`config.mk`:
```
export PLATFORM = ihp-sg13g2
export DESIGN_NAME = hpu_axil_ctrl_flat
export DESIGN_NICKNAME = d
export VERILOG_FILES = /design/src/rtl/hpu_axil_ctrl_if.sv /design/src/rtl/hpu_axil_ctrl.sv /design/src/flat_wrapper.sv
export SDC_FILE = /design/constraint.sdc
export NUM_CORES = 1
export LEC_CHECK = 0
export BUFFER_PORTS_ARGS = -buffer_cell sg13g2_buf_2
export CAP_MARGIN = 10
export CORE_MARGIN = 18
export CORE_UTILIZATION = 45
export CTS_CLUSTER_SIZE = 5
export DETAILED_ROUTE_END_ITERATION = 16
export PLACE_DENSITY = 0.71
export SLEW_MARGIN = 40
export SYNTH_ARGS = -nofsm -noshare
export SYNTH_HDL_FRONTEND = slang
export SYNTH_SLANG_ARGS = --single-unit
```
`constraint.sdc`:
```
create_clock -name S_AXI_ACLK -period 1.46 [get_ports S_AXI_ACLK]
set_input_delay 0.073 -clock S_AXI_ACLK [delete_from_list [all_inputs] [get_ports S_AXI_ACLK]]
set_output_delay 0.073 -clock S_AXI_ACLK [all_outputs]
set_load 0.005 [all_outputs]
```
`src/rtl/hpu_axil_ctrl_if.sv`:
```
// AXI4-Lite bus bundle (32-bit address/data) between the PS master and the HPU control block.
interface hpu_axil_ctrl_if;
  logic [31:0] awaddr;
  logic        awvalid;
  logic        awready;
  logic [31:0] wdata;
  logic [3:0]  wstrb;
  logic        wvalid;
  logic        wready;
  logic [1:0]  bresp;
  logic        bvalid;
  logic        bready;
  logic [31:0] araddr;
  logic        arvalid;
  logic        arready;
  logic [31:0] rdata;
  logic [1:0]  rresp;
  logic        rvalid;
  logic        rready;

  modport master (
    output awaddr, awvalid, wdata, wstrb, wvalid, bready, araddr, arvalid, rready,
    input  awready, wready, bresp, bvalid, arready, rdata, rresp, rvalid
  );

  modport slave (
    input  awaddr, awvalid, wdata, wstrb, wvalid, bready, araddr, arvalid, rready,
    output awready, wready, bresp, bvalid, arready, rdata, rresp, rvalid
  );
endinterface

```
`src/rtl/hpu_axil_ctrl.sv`:
```
// AXI4-Lite control/status slave for the HPU top: CTRL, STATUS, MATW_LIMIT, SCRATCH, PARAM bank.
// Define HPU_CTRL_IRQ_EN to add the IRQ_EN register (0x00C) and the irq output.
module hpu_axil_ctrl #(
  parameter int ADDR_W    = 12,
  parameter int NUM_PARAM = 4,
  parameter int CNT_W     = 16
) (
  input  logic                      S_AXI_ACLK,
  input  logic                      S_AXI_ARESETN,
  hpu_axil_ctrl_if.slave            s_axi,
  input  logic [CNT_W-1:0]          mat_cnt,
  input  logic                      done_in,
  output logic                      matw,
  output logic                      run,
  output logic                      last,
`ifdef HPU_CTRL_IRQ_EN
  output logic                      irq,
`endif
  output logic [NUM_PARAM*32-1:0]   param
);

  typedef enum logic [2:0] {IDLE, GOT_AW, GOT_W, BRESP, RD1, RD2} state_t;

  localparam int IW = ADDR_W - 2;
  localparam logic [IW-1:0] IDX_CTRL    = IW'(32'h000);
  localparam logic [IW-1:0] IDX_STATUS  = IW'(32'h001);
  localparam logic [IW-1:0] IDX_LIMIT   = IW'(32'h002);
  localparam logic [IW-1:0] IDX_SCRATCH = IW'(32'h004);
  localparam logic [IW-1:0] IDX_PARAM   = IW'(32'h040);
`ifdef HPU_CTRL_IRQ_EN
  localparam logic [IW-1:0] IDX_IRQ_EN  = IW'(32'h003);
`endif

  state_t            state_r;
  logic [IW-1:0]     addr_r;
  logic [31:0]       wdata_r;
  logic [3:0]        wstrb_r;
  logic              wr_pend_r;
  logic              bvalid_r;
  logic              rvalid_r;
  logic [31:0]       rdata_r;

  logic              matw_r;
  logic              run_r;
  logic              last_r;
  logic              done_r;
  logic              matw_done_r;
  logic [CNT_W-1:0]  matw_limit_r;
  logic [31:0]       scratch_r;
  logic [31:0]       param_r [NUM_PARAM];
`ifdef HPU_CTRL_IRQ_EN
  logic [1:0]        irq_en_r;
  logic              irq_r;
  logic              irq_en_wr_s;
`endif

  logic              wr_en_s;
  logic              ctrl_wr_s;
  logic              status_wr_s;
  logic              limit_wr_s;
  logic              scratch_wr_s;
  logic              cnt_hit_s;
  logic [31:0]       limit_merge_s;
  logic [31:0]       scratch_merge_s;
  logic [31:0]       rd_param_s;
  logic [31:0]       rd_data_s;
  logic              unused_bits_s;

  function automatic logic [31:0] strb_merge(input logic [31:0] old_v,
                                             input logic [31:0] new_v,
                                             input logic [3:0]  strb);
    logic [31:0] res_v;
    for (int i = 0; i < 4; i++) begin
      res_v[8*i +: 8] = strb[i] ? new_v[8*i +: 8] : old_v[8*i +: 8];
    end
    return res_v;
  endfunction

  // Read may only be accepted from IDLE when no write is being presented, so writes win.
  assign s_axi.awready = (state_r == IDLE) || (state_r == GOT_W);
  assign s_axi.wready  = (state_r == IDLE) || (state_r == GOT_AW);
  assign s_axi.arready = (state_r == IDLE) && !s_axi.awvalid && !s_axi.wvalid;
  assign s_axi.bresp   = 2'b00;
  assign s_axi.bvalid  = bvalid_r;
  assign s_axi.rresp   = 2'b00;
  assign s_axi.rvalid  = rvalid_r;
  assign s_axi.rdata   = rdata_r;

  assign unused_bits_s = ^{s_axi.awaddr[31:ADDR_W], s_axi.awaddr[1:0],
                           s_axi.araddr[31:ADDR_W], s_axi.araddr[1:0], limit_merge_s};

  // Write/read decode; register updates happen only on the first BRESP cycle.
  always_comb begin
    wr_en_s         = (state_r == BRESP) && wr_pend_r;
    ctrl_wr_s       = wr_en_s && (addr_r == IDX_CTRL);
    status_wr_s     = wr_en_s && (addr_r == IDX_STATUS);
    limit_wr_s      = wr_en_s && (addr_r == IDX_LIMIT);
    scratch_wr_s    = wr_en_s && (addr_r == IDX_SCRATCH);
`ifdef HPU_CTRL_IRQ_EN
    irq_en_wr_s     = wr_en_s && (addr_r == IDX_IRQ_EN);
`endif
    cnt_hit_s       = matw_r && (mat_cnt == matw_limit_r);
    limit_merge_s   = strb_merge(32'(matw_limit_r), wdata_r, wstrb_r);
    scratch_merge_s = strb_merge(scratch_r, wdata_r, wstrb_r);
  end

  // Read data mux; anything not matched falls through to the parameter bank, else 0.
  always_comb begin
    rd_param_s = 32'h0;
    for (int k = 0; k < NUM_PARAM; k++) begin
      rd_param_s = rd_param_s | ((addr_r == IDX_PARAM + IW'(k)) ? param_r[k] : 32'h0);
    end
    case (addr_r)
      IDX_CTRL:    rd_data_s = {29'h0, last_r, run_r, matw_r};
      IDX_STATUS:  rd_data_s = {28'h0, matw_done_r, done_r, run_r, matw_r};
      IDX_LIMIT:   rd_data_s = 32'(matw_limit_r);
      IDX_SCRATCH: rd_data_s = scratch_r;
`ifdef HPU_CTRL_IRQ_EN
      IDX_IRQ_EN:  rd_data_s = {30'h0, irq_en_r};
`endif
      default:     rd_data_s = rd_param_s;
    endcase
  end

  // AXI-Lite handshake FSM with registered BVALID/RVALID/RDATA.
  always_ff @(posedge S_AXI_ACLK or negedge S_AXI_ARESETN) begin
    if (!S_AXI_ARESETN) begin
      state_r   <= IDLE;
      addr_r    <= '0;
      wdata_r   <= 32'h0;
      wstrb_r   <= 4'h0;
      wr_pend_r <= 1'b0;
      bvalid_r  <= 1'b0;
      rvalid_r  <= 1'b0;
      rdata_r   <= 32'h0;
    end else begin
      case (state_r)
        IDLE: begin
          if (s_axi.awvalid && s_axi.wvalid) begin
            addr_r    <= s_axi.awaddr[ADDR_W-1:2];
            wdata_r   <= s_axi.wdata;
            wstrb_r   <= s_axi.wstrb;
            wr_pend_r <= 1'b1;
            bvalid_r  <= 1'b1;
            state_r   <= BRESP;
          end else if (s_axi.awvalid) begin
            addr_r    <= s_axi.awaddr[ADDR_W-1:2];
            state_r   <= GOT_AW;
          end else if (s_axi.wvalid) begin
            wdata_r   <= s_axi.wdata;
            wstrb_r   <= s_axi.wstrb;
            state_r   <= GOT_W;
          end else if (s_axi.arvalid) begin
            addr_r    <= s_axi.araddr[ADDR_W-1:2];
            state_r   <= RD1;
          end else begin
            state_r   <= IDLE;
          end
        end
        GOT_AW: begin
          if (s_axi.wvalid) begin
            wdata_r   <= s_axi.wdata;
            wstrb_r   <= s_axi.wstrb;
            wr_pend_r <= 1'b1;
            bvalid_r  <= 1'b1;
            state_r   <= BRESP;
          end
        end
        GOT_W: begin
          if (s_axi.awvalid) begin
            addr_r    <= s_axi.awaddr[ADDR_W-1:2];
            wr_pend_r <= 1'b1;
            bvalid_r  <= 1'b1;
            state_r   <= BRESP;
          end
        end
        BRESP: begin
          wr_pend_r <= 1'b0;
          if (s_axi.bready) begin
            bvalid_r <= 1'b0;
            state_r  <= IDLE;
          end
        end
        RD1: begin
          rdata_r  <= rd_data_s;
          rvalid_r <= 1'b1;
          state_r  <= RD2;
        end
        RD2: begin
          if (s_axi.rready) begin
            rvalid_r <= 1'b0;
            state_r  <= IDLE;
          end
        end
        default: state_r <= IDLE;
      endcase
    end
  end

  // Register bank: CTRL write overrides matw auto-clear, done set overrides its W1C.
  always_ff @(posedge S_AXI_ACLK or negedge S_AXI_ARESETN) begin
    if (!S_AXI_ARESETN) begin
      matw_r       <= 1'b0;
      run_r        <= 1'b0;
      last_r       <= 1'b0;
      done_r       <= 1'b0;
      matw_done_r  <= 1'b0;
      matw_limit_r <= '0;
      scratch_r    <= 32'h0;
      for (int k = 0; k < NUM_PARAM; k++) begin
        param_r[k] <= 32'h0;
      end
`ifdef HPU_CTRL_IRQ_EN
      irq_en_r     <= 2'b00;
      irq_r        <= 1'b0;
`endif
    end else begin
      if (ctrl_wr_s) begin
        if (wstrb_r[0]) begin
          matw_r <= wdata_r[0];
          run_r  <= wdata_r[1];
          last_r <= wdata_r[2];
        end
      end else if (cnt_hit_s) begin
        matw_r <= 1'b0;
      end

      if (!ctrl_wr_s && cnt_hit_s) begin
        matw_done_r <= 1'b1;
      end else if (status_wr_s && wstrb_r[0] && wdata_r[3]) begin
        matw_done_r <= 1'b0;
      end

      if (done_in && run_r) begin
        done_r <= 1'b1;
      end else if (status_wr_s && wstrb_r[0] && wdata_r[2]) begin
        done_r <= 1'b0;
      end

      if (limit_wr_s) begin
        matw_limit_r <= limit_merge_s[CNT_W-1:0];
      end
      if (scratch_wr_s) begin
        scratch_r <= scratch_merge_s;
      end
      for (int k = 0; k < NUM_PARAM; k++) begin
        if (wr_en_s && (addr_r == IDX_PARAM + IW'(k))) begin
          param_r[k] <= strb_merge(param_r[k], wdata_r, wstrb_r);
        end
      end
`ifdef HPU_CTRL_IRQ_EN
      if (irq_en_wr_s && wstrb_r[0]) begin
        irq_en_r <= wdata_r[1:0];
      end
      irq_r <= |(irq_en_r & {matw_done_r, done_r});
`endif
    end
  end

  assign matw = matw_r;
  assign run  = run_r;
  assign last = last_r;
`ifdef HPU_CTRL_IRQ_EN
  assign irq  = irq_r;
`endif

  for (genvar k = 0; k < NUM_PARAM; k++) begin : g_param
    assign param[32*k +: 32] = param_r[k];
  end

endmodule
```
`src/flat_wrapper.sv`:
```
// flat-port wrapper written by rule: the top's interface ports become plain ports
module hpu_axil_ctrl_flat 
#(
  parameter int ADDR_W    = 12,
  parameter int NUM_PARAM = 4,
  parameter int CNT_W     = 16
)
  (S_AXI_ACLK, S_AXI_ARESETN, mat_cnt, done_in, matw, run, last, param, s_axi_awaddr, s_axi_awvalid, s_axi_wdata, s_axi_wstrb, s_axi_wvalid, s_axi_bready, s_axi_araddr, s_axi_arvalid, s_axi_rready, s_axi_awready, s_axi_wready, s_axi_bresp, s_axi_bvalid, s_axi_arready, s_axi_rdata, s_axi_rresp, s_axi_rvalid);
  hpu_axil_ctrl_if s_axi_i ();
  input  logic S_AXI_ACLK;
  input  logic S_AXI_ARESETN;
  input  logic [CNT_W-1:0] mat_cnt;
  input  logic done_in;
  output logic matw;
  output logic run;
  output logic last;
  output logic [NUM_PARAM*32-1:0] param;
  input wire logic [$bits(s_axi_i.awaddr)-1:0] s_axi_awaddr;
  input wire logic [$bits(s_axi_i.awvalid)-1:0] s_axi_awvalid;
  input wire logic [$bits(s_axi_i.wdata)-1:0] s_axi_wdata;
  input wire logic [$bits(s_axi_i.wstrb)-1:0] s_axi_wstrb;
  input wire logic [$bits(s_axi_i.wvalid)-1:0] s_axi_wvalid;
  input wire logic [$bits(s_axi_i.bready)-1:0] s_axi_bready;
  input wire logic [$bits(s_axi_i.araddr)-1:0] s_axi_araddr;
  input wire logic [$bits(s_axi_i.arvalid)-1:0] s_axi_arvalid;
  input wire logic [$bits(s_axi_i.rready)-1:0] s_axi_rready;
  output wire logic [$bits(s_axi_i.awready)-1:0] s_axi_awready;
  output wire logic [$bits(s_axi_i.wready)-1:0] s_axi_wready;
  output wire logic [$bits(s_axi_i.bresp)-1:0] s_axi_bresp;
  output wire logic [$bits(s_axi_i.bvalid)-1:0] s_axi_bvalid;
  output wire logic [$bits(s_axi_i.arready)-1:0] s_axi_arready;
  output wire logic [$bits(s_axi_i.rdata)-1:0] s_axi_rdata;
  output wire logic [$bits(s_axi_i.rresp)-1:0] s_axi_rresp;
  output wire logic [$bits(s_axi_i.rvalid)-1:0] s_axi_rvalid;
  assign s_axi_i.awaddr = s_axi_awaddr;
  assign s_axi_i.awvalid = s_axi_awvalid;
  assign s_axi_i.wdata = s_axi_wdata;
  assign s_axi_i.wstrb = s_axi_wstrb;
  assign s_axi_i.wvalid = s_axi_wvalid;
  assign s_axi_i.bready = s_axi_bready;
  assign s_axi_i.araddr = s_axi_araddr;
  assign s_axi_i.arvalid = s_axi_arvalid;
  assign s_axi_i.rready = s_axi_rready;
  assign s_axi_awready = s_axi_i.awready;
  assign s_axi_wready = s_axi_i.wready;
  assign s_axi_bresp = s_axi_i.bresp;
  assign s_axi_bvalid = s_axi_i.bvalid;
  assign s_axi_arready = s_axi_i.arready;
  assign s_axi_rdata = s_axi_i.rdata;
  assign s_axi_rresp = s_axi_i.rresp;
  assign s_axi_rvalid = s_axi_i.rvalid;
  hpu_axil_ctrl #(.ADDR_W(ADDR_W), .NUM_PARAM(NUM_PARAM), .CNT_W(CNT_W)) u_core (.S_AXI_ACLK(S_AXI_ACLK), .S_AXI_ARESETN(S_AXI_ARESETN), .s_axi(s_axi_i), .mat_cnt(mat_cnt), .done_in(done_in), .matw(matw), .run(run), .last(last), .param(param));
endmodule
```
==> reports/summary.txt, run 1 <==
run status - completed
GRT overflow - 0
Sw Ratio - 20.4%
Final Max Tran Viols - 0
total net switching power - 4.97 mW
GRT Util Overall - 9.77%
Initial Util - 45.6%
Power Internal - 19.4 mW
fin crit share - 95.8%
tap cells - 0
power per standard cell area - 852 nW/um2
fraction of layout cells with a size suffix above 1 - 27.9%
TritonCTS clock tree - done
Final min period - 1400 ps
register area - 13,000 um2
Residual DRC - 0
area of the multi-input gates - 8090 um2
Synth Register Bits - 265
sequential share of power - 51.9%
initial antenna violation count - 0
main flop type after synthesis - dfrbpq_1
largest net degree at the start of global routing - 9
Yosys cell types - 33
RD Place Congestion - 0.553
ANT nets after route - 0
Critical path buffers and inverters - 3
TritonCTS Sinks - 265
Gate power share - 13.5%
clock latency on the worst-skew pair - 330 ps
die height - 258 um
Critical Path Max Stage Delay - 210 ps
H-tree depth - 3
Crit path required time - 1660 ps
1st-iter DRT viols - 375
Synth Instances - 982
most frequent cells in the layout - mux2_1, buf_2, dfrbpq_1
synthesis-to-finish area growth - 28.8%
CP Max Fanout - 6
most common cell after layout, fill and taps aside - mux2_1
root buf cell - buf_8
Crit-path slowest cell - dfrbpq_1
first-pass GRT wire length - 73,700 um
RSZ-0062 raised after global routing - true
Hold WC Path Type - input pin to register
Setup CP Type - register to register
PortBufs - 247
Clock Skews - 6.99 ps
Rows - 58
DIE AREA - 66,600 um2
CP top delay family - simple AND/OR/NAND/NOR gates
Layout fillers - 2,321
Die W - 258 um
setup TNS - 0 ps
TritonRoute pass-1 iters - 4
vias per cell - 6.31
Worst-path clk slew - 20 ps
ant diodes - 0
Max VDD drop - 13.5 mV
Wirelength per Cell - 36.5 um
core area - 48,600 um2
Area after DPL - 25,000 um2
Bufs on Longest Clock Path - 3
Max Fclk - 715 MHz
YS warnings - 1
post-synthesis sequential area ratio - 58.5%
synthesized cell area - 22,200 um2
detailed-route via count - 8,735
IO Count - 296
Static Leakage - 1510 nW
final setup vio count - 0
final hold vios - 0
clock power share - 34.7%
Setup crit end kind - register
startpoint types - register
Avg Cell Area, Syn - 22.6 um2
Slew @ Worst Pin - 265 ps
Final Instance Area - 28,600 um2
worst-path cell chain - nor3_2 > buf_1 > nand2_2 > nor3_2 > buf_4 > nor2b_1 > buf_1 > mux2_1
Max Cap Viol - 0
vias in the first global route - 9,352
Num CTS Buffers - 62
arrival time worst endpoint - 1600 ps
Routed Wire Length - 50,600 um
slew margin rel. - 89.4%
DP HPWL - 38,300 um
max-fanout violation count - 0
layout net count - 1,507
## Yosys cell counts, types with 11 or more instances
library cell	instances	area, um2
nor2_1	25	181
buf_1	71	515
a21oi_1	35	318
buf_2	22	200
dfrbpq_1	265	13000
buf_4	11	160
a22oi_1	58	629
nor2b_1	13	118
nand2b_1	27	245
inv_1	37	201
nand2_1	20	145
and2_1	28	254
xnor2_1	13	189
a221oi_1	19	276
mux2_1	275	4990
## worst reg2reg max path: stages (launching register included)
cell and delay [ps]:
dfrbpq_1 210, nor3_2 140, buf_1 130, nand2_2 70, nor3_2 120, buf_4 150
nor2b_1 130, buf_1 140, mux2_1 180
## power by group through the flow
stage	registers (mW)	logic, mW	clock network (mW)
floorplan	12.0	2.36	0
global placement	12.7	3.11	0
detailed placement	12.7	3.16	0
CTS	12.6	3.26	8.48
global route	12.8	3.57	8.77
finish	12.6	3.28	8.44
## kinds of logic after synthesis
| family | after synthesis | synth area share [%] |
|---|---|---|
| flops | 265 | 58.5 |
| xor+xnor | 16 | 1.05 |
| buf+inv | 143 | 5.06 |
| compound gates | 132 | 6.49 |
| mux | 276 | 22.7 |
| simple gates | 149 | 6.18 |
| other cells | 1 | 0.0327 |
## metrics by stage
stage / setup slack, ps / power, mW / util [%] / hold slack (ps) / std cells
2_1_floorplan: 206 / 14.4 / - / 170 / 985
3_3_place_gp: 17.9 / 15.8 / 51.5 / 260 / 1273
3_5_place_dp: 25.4 / 15.9 / 51.5 / 266 / 1273
4_1_cts: 3.12 / 24.4 / 58.6 / 6.31 / 1380
5_1_grt: -18.8 / 25.1 / 58.8 / 5.26 / 1384
6_report: 61.7 / 24.4 / 58.8 / 32.3 / 1384
## per-layer routing
metal | vias to the layer above | wire, um | part of all wire (%) | track usage (%)
Metal1 | 4479 | - | - | -
Metal2 | 4017 | 26600 | 53 | 23.8
Metal3 | 225 | 22500 | 45 | 15.8
Metal4 | 14 | 1370 | 2.7 | 0.312
Metal5 | - | 71 | 0.14 | 0
## state kept, by name (all words and copies together) (netlist names), 3 cells and up
name and cells:
u_core.matw_limit_r 16, u_core.s_axi.rdata 32, u_core.wstrb_r 4, u_core.scratch_r 32, u_core.addr_r 10, u_core.param 128, u_core.wdata_r 32, u_core.state_r 3
## final cells by class
type / instances / share of cell area, %
Sequential cell: 265 / 45.4
Multi-Input combinational cell: 573 / 28.3
Timing Repair Buffer: 440 / 15.8
Clock buffer: 65 / 9.63
Inverter: 37 / 0.711
Tie cell: 4 / 0.102
## path summary, 6_finish.rpt
path                                  startpoint                     to  slack, ps  depth (start not counted)
max                             u_core.addr_r[5]        u_core.param[4]         60                          8
min                              s_axi_araddr[7]       u_core.addr_r[5]         30                          3
max reg2reg                     u_core.addr_r[5]        u_core.param[4]         60                          8
min reg2reg                u_core.s_axi.rdata[8]  u_core.s_axi.rdata[8]        300                          2
max in group asynchronous          S_AXI_ARESETN      u_core.param[120]        870                          5
min in group asynchronous          S_AXI_ARESETN      u_core.wdata_r[4]        130                          2
## what timing repair did
item	4_1_cts	5_1_grt
hold buffers	42	0
setup buffers	0	4
resized for setup	0	23
setup endpoints to repair	0	162
endpoints found under the hold margin	42	0
Power figures use the tool's default switching activity.
==> run 2: changes to the inputs <==
--- a/config.mk
+++ b/config.mk
@@ -7,2 +7,3 @@
 export LEC_CHECK = 0
+export ABC_AREA = 1
 export BUFFER_PORTS_ARGS = -buffer_cell sg13g2_buf_2
@@ -10,6 +11,6 @@
 export CORE_MARGIN = 18
-export CORE_UTILIZATION = 45
+export CORE_UTILIZATION = 40
 export CTS_CLUSTER_SIZE = 5
 export DETAILED_ROUTE_END_ITERATION = 16
-export PLACE_DENSITY = 0.71
+export PLACE_DENSITY = 0.65
 export SLEW_MARGIN = 40
--- a/constraint.sdc
+++ b/constraint.sdc
@@ -3,2 +3,2 @@
 set_output_delay 0.073 -clock S_AXI_ACLK [all_outputs]
-set_load 0.005 [all_outputs]
+set_load 0.02 [all_outputs]
==> run 2 against run 1 <==
Sequential share of layout area decreased by 0.82 points. Cell area up 1.9%. Non-clock buffer count rose by 66. Critical path type unchanged. Critical endpoint is now u_core.param[78].
==> reports/summary.txt, run 2 <==
Synth Instances - 1,377 (+40%)
root buf cell - buf_8
Power Internal - 18.2 mW (-6.1%)
number of instances in the placed design - 1,731 (+36%)
final hold vios - 0 (unchanged)
ant diodes - 0 (unchanged)
core area - 54,100 um2 (+11%)
tap cells - 0 (unchanged)
setup TNS - 0 ps (unchanged)
DIE AREA - 73,500 um2 (+10%)
most numerous cell in the Yosys netlist - nand2_1
fin cells - 1,871 (+35%)
Rows - 61 (+5.2%)
1st-iter DRT viols - 505 (+35%)
synthesized cell area - 22,100 um2 (-0.32%)
most frequent cells in the layout - nand2_1, buf_2, dfrbpq_1
max reg flops - 128 (unchanged)
Crit path required time - 1660 ps (about the same)
Worst-path clk slew - 20 ps (about the same)
Routed Wire Length - 56,200 um (+11%)
power per standard cell area - 791 nW/um2 (-7.1%)
max-fanout violation count - 0 (unchanged)
dpl ws - 9.48 ps (-15.9 ps)
Final Max Tran Viols - 0 (unchanged)
final setup vio count - 0 (unchanged)
vias in the first global route - 11,200 (+19%)
Final Instance Area - 29,100 um2 (+1.9%)
fin crit share - 95.7% (about the same)
Gate power share - 12.6% (-0.9 points)
Metal2 WL - 28,900 um (+8.6%)
Area after DPL - 25,100 um2 (+0.43%)
Avg Cell Area, Syn - 16.1 um2 (-29%)
leading area contributor after synthesis - dfrbpq_1
PortBufs - 247 (unchanged)
H-tree depth - 3 (unchanged)
CP Max Fanout - 8 (+2)
Max VDD drop - 14.9 mV (+10%)
most common cell after layout, fill and taps aside - nand2_1
TritonRoute pass-1 iters - 5 (+1)
Bufs on Longest Clock Path - 3 (unchanged)
Num CTS Buffers - 62 (unchanged)
Final min period - 1400 ps (-1.01 ps)
synth cell count leaders - nand2_1, dfrbpq_1, o21ai_1
worst reg-to-reg path cell count - 10 (+2)
Static Leakage - 1780 nW (+18%)
Hold WC Path Type - input pin to register
RD Place Congestion - 0.523 (-5.4%)
FF-to-FF setup slack - 60 ps (about the same)
Hold Startpoint - s_axi_arvalid
startpoint types - register
Die W - 271 um (+5.1%)
clock power share - 36.9% (+2.2 points)
Setup crit end kind - register
total net switching power - 4.83 mW (-2.8%)
Sw Ratio - 21.0% (+0.56 points)
area share of the leading cell type in the synthesized netlist - 58.7% (+0.18 points)
sequential share of power - 50.6% (-1.3 points)
DP HPWL - 43,200 um (+13%)
post-synthesis sequential area ratio - 58.7% (+0.18 points)
hold path cells - 4 (+1)
TritonCTS Sinks - 265 (unchanged)
hold slack final - 93.4 ps (+61.0 ps)
slew margin rel. - 84.7% (-4.7 points)
initial antenna violation count - 0 (unchanged)
first-pass GRT wire length - 83,200 um (+13%)
TritonCTS clock tree - done
main flop type after synthesis - dfrbpq_1
ANT nets after route - 0 (unchanged)
Wirelength per Cell - 30.0 um (-18%)
layout net count - 1,994 (+32%)
Synth Register Bits - 265 (unchanged)
arrival time worst endpoint - 1590 ps (about the same)
synth top area cells - dfrbpq_1, nand2_1, o21ai_1
R2R Path Start - u_core.addr_r[6]
clock latency on the worst-skew pair - 330 ps (about the same)
worst r2r dst - u_core.param[78]
WL Metal4 - 1130 um (-18%)
GRT overflow - 0 (unchanged)
Yosys cell types - 26 (-21%)
Max Fclk - 716 MHz (about the same)
routed wl Metal3 - 26,200 um (+16%)
Clock Skews - 10.6 ps (+3.60 ps)
IO Count - 296 (unchanged)
Final WS setup - 62.7 ps (+1.01 ps)
vias per cell - 5.80 (-8.1%)
synthesis-to-finish area growth - 31.6%
GRT Util Overall - 9.84% (+0.077 points)
fraction of layout cells with a size suffix above 1 - 22.5% (-5.4 points)
detailed-route via count - 10,800 (+24%)
RSZ-0062 raised after global routing - true
Residual DRC - 0 (unchanged)
Hold EP - u_core.state_r[2]
die height - 271 um (+5.1%)
Setup CP Type - register to register
Initial Util - 40.9% (-4.8 points)
Slew @ Worst Pin - 383 ps (+118 ps)
largest net degree at the start of global routing - 9 (unchanged)
run status - completed
Max Cap Viol - 0 (unchanged)
YS warnings - 1 (unchanged)
[run 2: power by group through the flow]
| stage | clock (mW) | combinational, mW | sequential, mW |
|---|---|---|---|
| 4_1_cts | 8.53 | 2.88 | 11.7 |
| 2_1_floorplan | 0 | 1.37 | 11.8 |
| 3_3_place_gp | 0 | 2.71 | 11.7 |
| 3_5_place_dp | 0 | 2.75 | 11.7 |
| 6_report | 8.49 | 2.89 | 11.6 |
| 5_1_grt | 8.85 | 3.23 | 11.7 |
[run 2: repair_timing]
item | CTS | global route
endpoints found under the hold margin | 51 | 0
endpoints found under the setup margin | 6 | 48
pin swaps | 0 | 8
setup buffers | 0 | 14
hold buffers | 61 | 0
gates resized for setup | 3 | 23
[run 2: per-stage QoR]
step                      util [%]  power, mW
after floorplan                  -       13.2
final                         53.8       23.0
after detailed placement      46.4       14.5
after CTS                     53.4       23.1
after global routing          53.8       23.8
after global placement        46.4       14.4
[run 2: area by class of cell]
type                       instances  area [um2]
fill                            2977       25000
timing repair buffer             506        5020
sequential                       265       13000
clock buffer                      65        2750
tie                                4        29.0
multi-input combinational        902        7610
inverter                         129         720
[run 2: critical path: stages (launching register included)]
cell and delay [ps]:
dfrbpq_1 170, inv_1 40, nor2_1 70, nand2_2 120
buf_4 110, nor3_2 130, buf_4 170, and3_2 200
buf_2 140, nor2_1 40, a21oi_1 60
[run 2: worst max-delay path by stage]
stage / from / slack (ps) / depth (start not counted) / to
after detailed placement: u_core.addr_r[3] / 9 / 8 / u_core.param[78]
final: u_core.addr_r[6] / 60 / 10 / u_core.param[78]
after global routing: u_core.addr_r[6] / -80 / 10 / u_core.param[78]
after floorplan: u_core.state_r[0] / 320 / 9 / u_core.matw_limit_r[10]
after global placement: u_core.state_r[2] / 10 / 9 / u_core.s_axi.rdata[18]
after CTS: u_core.addr_r[3] / 30 / 8 / u_core.param[78]
[run 2: cell families after synthesis]
group           share of synthesized area, %
simple gates                            19.1
compound gates                          14.4
flops                                   58.7
buf+inv                                 6.92
xor+xnor                               0.459
mux                                    0.328
other cells                           0.0328
[run 2: metal layers]
metal | vias to the layer above | GRT usage (%) | share of wire [%]
Metal3 | 193 | 16.6 | 47
Metal1 | 5677 | - | -
Metal4 | 0 | 0.129 | 2.0
Metal5 | - | 0 | 0
Metal2 | 4979 | 23.2 | 51
==> run 3: changes to the inputs <==
- CORE_UTILIZATION: 40 -> 35
- CTS_CLUSTER_DIAMETER: default -> 150
- PLACE_DENSITY: 0.65 -> 0.58
==> run 3 against run 2 <==
Clock skew decreased by 1.6 ps. Register-to-register slack improved by 70 ps. Final cell count increased by 0.37%. First-iteration DRC count increased by 23%. Critical path depth decreased by 2. Critical path type unchanged. Critical endpoint is now u_core.param[39]. Largest power group unchanged. Highest routed layer unchanged.
==> reports/summary.txt, run 3 (synthesized netlist as in run 2, its figures left out) <==
area of the multi-input gates - 7620 um2 (+0.19%)
max reg flops - 128 (unchanged)
ant diodes - 0 (unchanged)
root buf cell - buf_8
vias in the first global route - 11,200 (-0.072%)
DIE AREA - 82,600 um2 (+12%)
Bufs on Longest Clock Path - 3 (unchanged)
Residual DRC - 0 (unchanged)
Final WS setup - 128 ps (+65.3 ps)
Routed Wire Length - 57,900 um (+3.0%)
fraction of layout cells with a size suffix above 1 - 23.2% (+0.66 points)
Area after DPL - 25,300 um2 (+0.48%)
TritonCTS Sinks - 265 (unchanged)
Hold WC Path Type - input pin to register
Static Leakage - 2280 nW (+28%)
RSZ-0062 raised after global routing - true
max-fanout violation count - 0 (unchanged)
register area - 13,000 um2 (unchanged)
fin cells - 1,878 (+0.37%)
most frequent cells in the layout - nand2_1, buf_2, dfrbpq_1
hold slack final - 35.4 ps (-57.9 ps)
Initial Util - 35.3% (-5.6 points)
Slew @ Worst Pin - 247 ps (-136 ps)
number of instances in the placed design - 1,731 (unchanged)
synthesis-to-finish area growth - 32.3%
final hold vios - 0 (unchanged)
Wirelength per Cell - 30.8 um (+2.6%)
PortBufs - 247 (unchanged)
dpl ws - -13.7 ps (-23.1 ps)
Clock Skews - 8.96 ps (-1.63 ps)
Max VDD drop - 30.5 mV (+110%)
fin crit share - 91.2% (-4.5 points)
tap cells - 0 (unchanged)
TritonRoute pass-1 iters - 5 (unchanged)
clock latency on the worst-skew pair - 330 ps (about the same)
RD Place Congestion - 0.520 (-0.50%)
arrival time worst endpoint - 1530 ps (-60 ps)
H-tree depth - 3 (unchanged)
Num CTS Buffers - 62 (unchanged)
Final Max Tran Viols - 0 (unchanged)
IO Count - 296 (unchanged)
first-pass GRT wire length - 83,800 um (+0.68%)
die height - 287 um (+6.0%)
layout net count - 2,001 (+0.35%)
Final Instance Area - 29,300 um2 (+0.52%)
Max Fclk - 751 MHz (+4.9%)
slew margin rel. - 90.1% (+5.4 points)
Worst-path clk slew - 20 ps (about the same)
core area - 62,600 um2 (+16%)
final setup vio count - 0 (unchanged)
TritonCTS clock tree - done
GRT Util Overall - 8.95% (-0.89 points)
largest net degree at the start of global routing - 9 (unchanged)
Rows - 66 (+8.2%)
Layout fillers - 3,737 (+26%)
run status - completed
ANT nets after route - 0 (unchanged)
Post-Route Utilization - 46.7% (-7.1 points)
GRT overflow - 0 (unchanged)
startpoint types - register
power per standard cell area - 788 nW/um2 (-0.40%)
DP HPWL - 44,900 um (+3.8%)
Max Cap Viol - 0 (unchanged)
1st-iter DRT viols - 621 (+23%)
Crit path required time - 1660 ps (about the same)
Setup CP Type - register to register
detailed-route via count - 10,800 (-0.18%)
initial antenna violation count - 0 (unchanged)
Final min period - 1330 ps (-65.3 ps)
Die W - 287 um (+6.0%)
setup TNS - 0 ps (unchanged)
CP Max Fanout - 8 (unchanged)
most common cell after layout, fill and taps aside - nand2_1
Setup crit end kind - register
Design Power - 23.1 mW (+0.11%)
vias per cell - 5.77 (-0.56%)
==> run 3: worst paths after layout <==
| check | start | depth (start not counted) | end | slack (ps) |
|---|---|---|---|---|
| worst min-delay path | s_axi_awvalid | 3 | u_core.state_r[0] | 40 |
| worst max-delay path | u_core.addr_r[3] | 8 | u_core.param[39] | 130 |
| max in group asynchronous | S_AXI_ARESETN | 5 | u_core.wdata_r[16] | 530 |
| min in group asynchronous | S_AXI_ARESETN | 2 | u_core.matw_limit_r[7] | 370 |
| worst max register to register | u_core.addr_r[3] | 8 | u_core.param[39] | 130 |
| worst min register to register | u_core.scratch_r[12] | 2 | u_core.scratch_r[12] | 290 |
==> run 3: area by class of cell <==
type,instances,share of cell area [%]
multi-input combinational,902,26.0
clock buffer,65,9.41
timing repair buffer,513,17.6
sequential,265,44.4
inverter,129,2.45
tie,4,0.0992
==> run 3: routing by layer <==
| metal | track usage, % | wire length (um) | up-vias |
|---|---|---|---|
| Metal1 | - | - | 5671 |
| Metal2 | 21.1 | 29900 | 4990 |
| Metal3 | 15.1 | 26900 | 168 |
| Metal4 | 0.109 | 1130 | 0 |
| Metal5 | 0 | 0 | - |
==> run 3: power by group <==
part / internal [mW] / switching, mW / total, mW
clock network: 5.97 / 2.55 / 8.52
logic: 0.964 / 1.94 / 2.90
registers: 11.3 / 0.381 / 11.6
==> run 3: worst max-delay path, cell delays in order, from the launching register on <==
cell and delay (ps):
dfrbpq_1 190, nor2_2 130, nand2_2 80, buf_1 120, nor3_1 190, buf_2 170, nand2_2 80, buf_1 150
o21ai_1 100
==> run 3: repair_timing <==
| item | 4_1_cts | 5_1_grt |
|---|---|---|
| setup endpoints to repair | 8 | 169 |
| hold endpoints to repair | 54 | 0 |
| pin swaps | 0 | 7 |
| setup buffers | 1 | 20 |
| gates cloned | 0 | 0 |
| gates resized for setup | 0 | 23 |
| hold buffers | 61 | 0 |
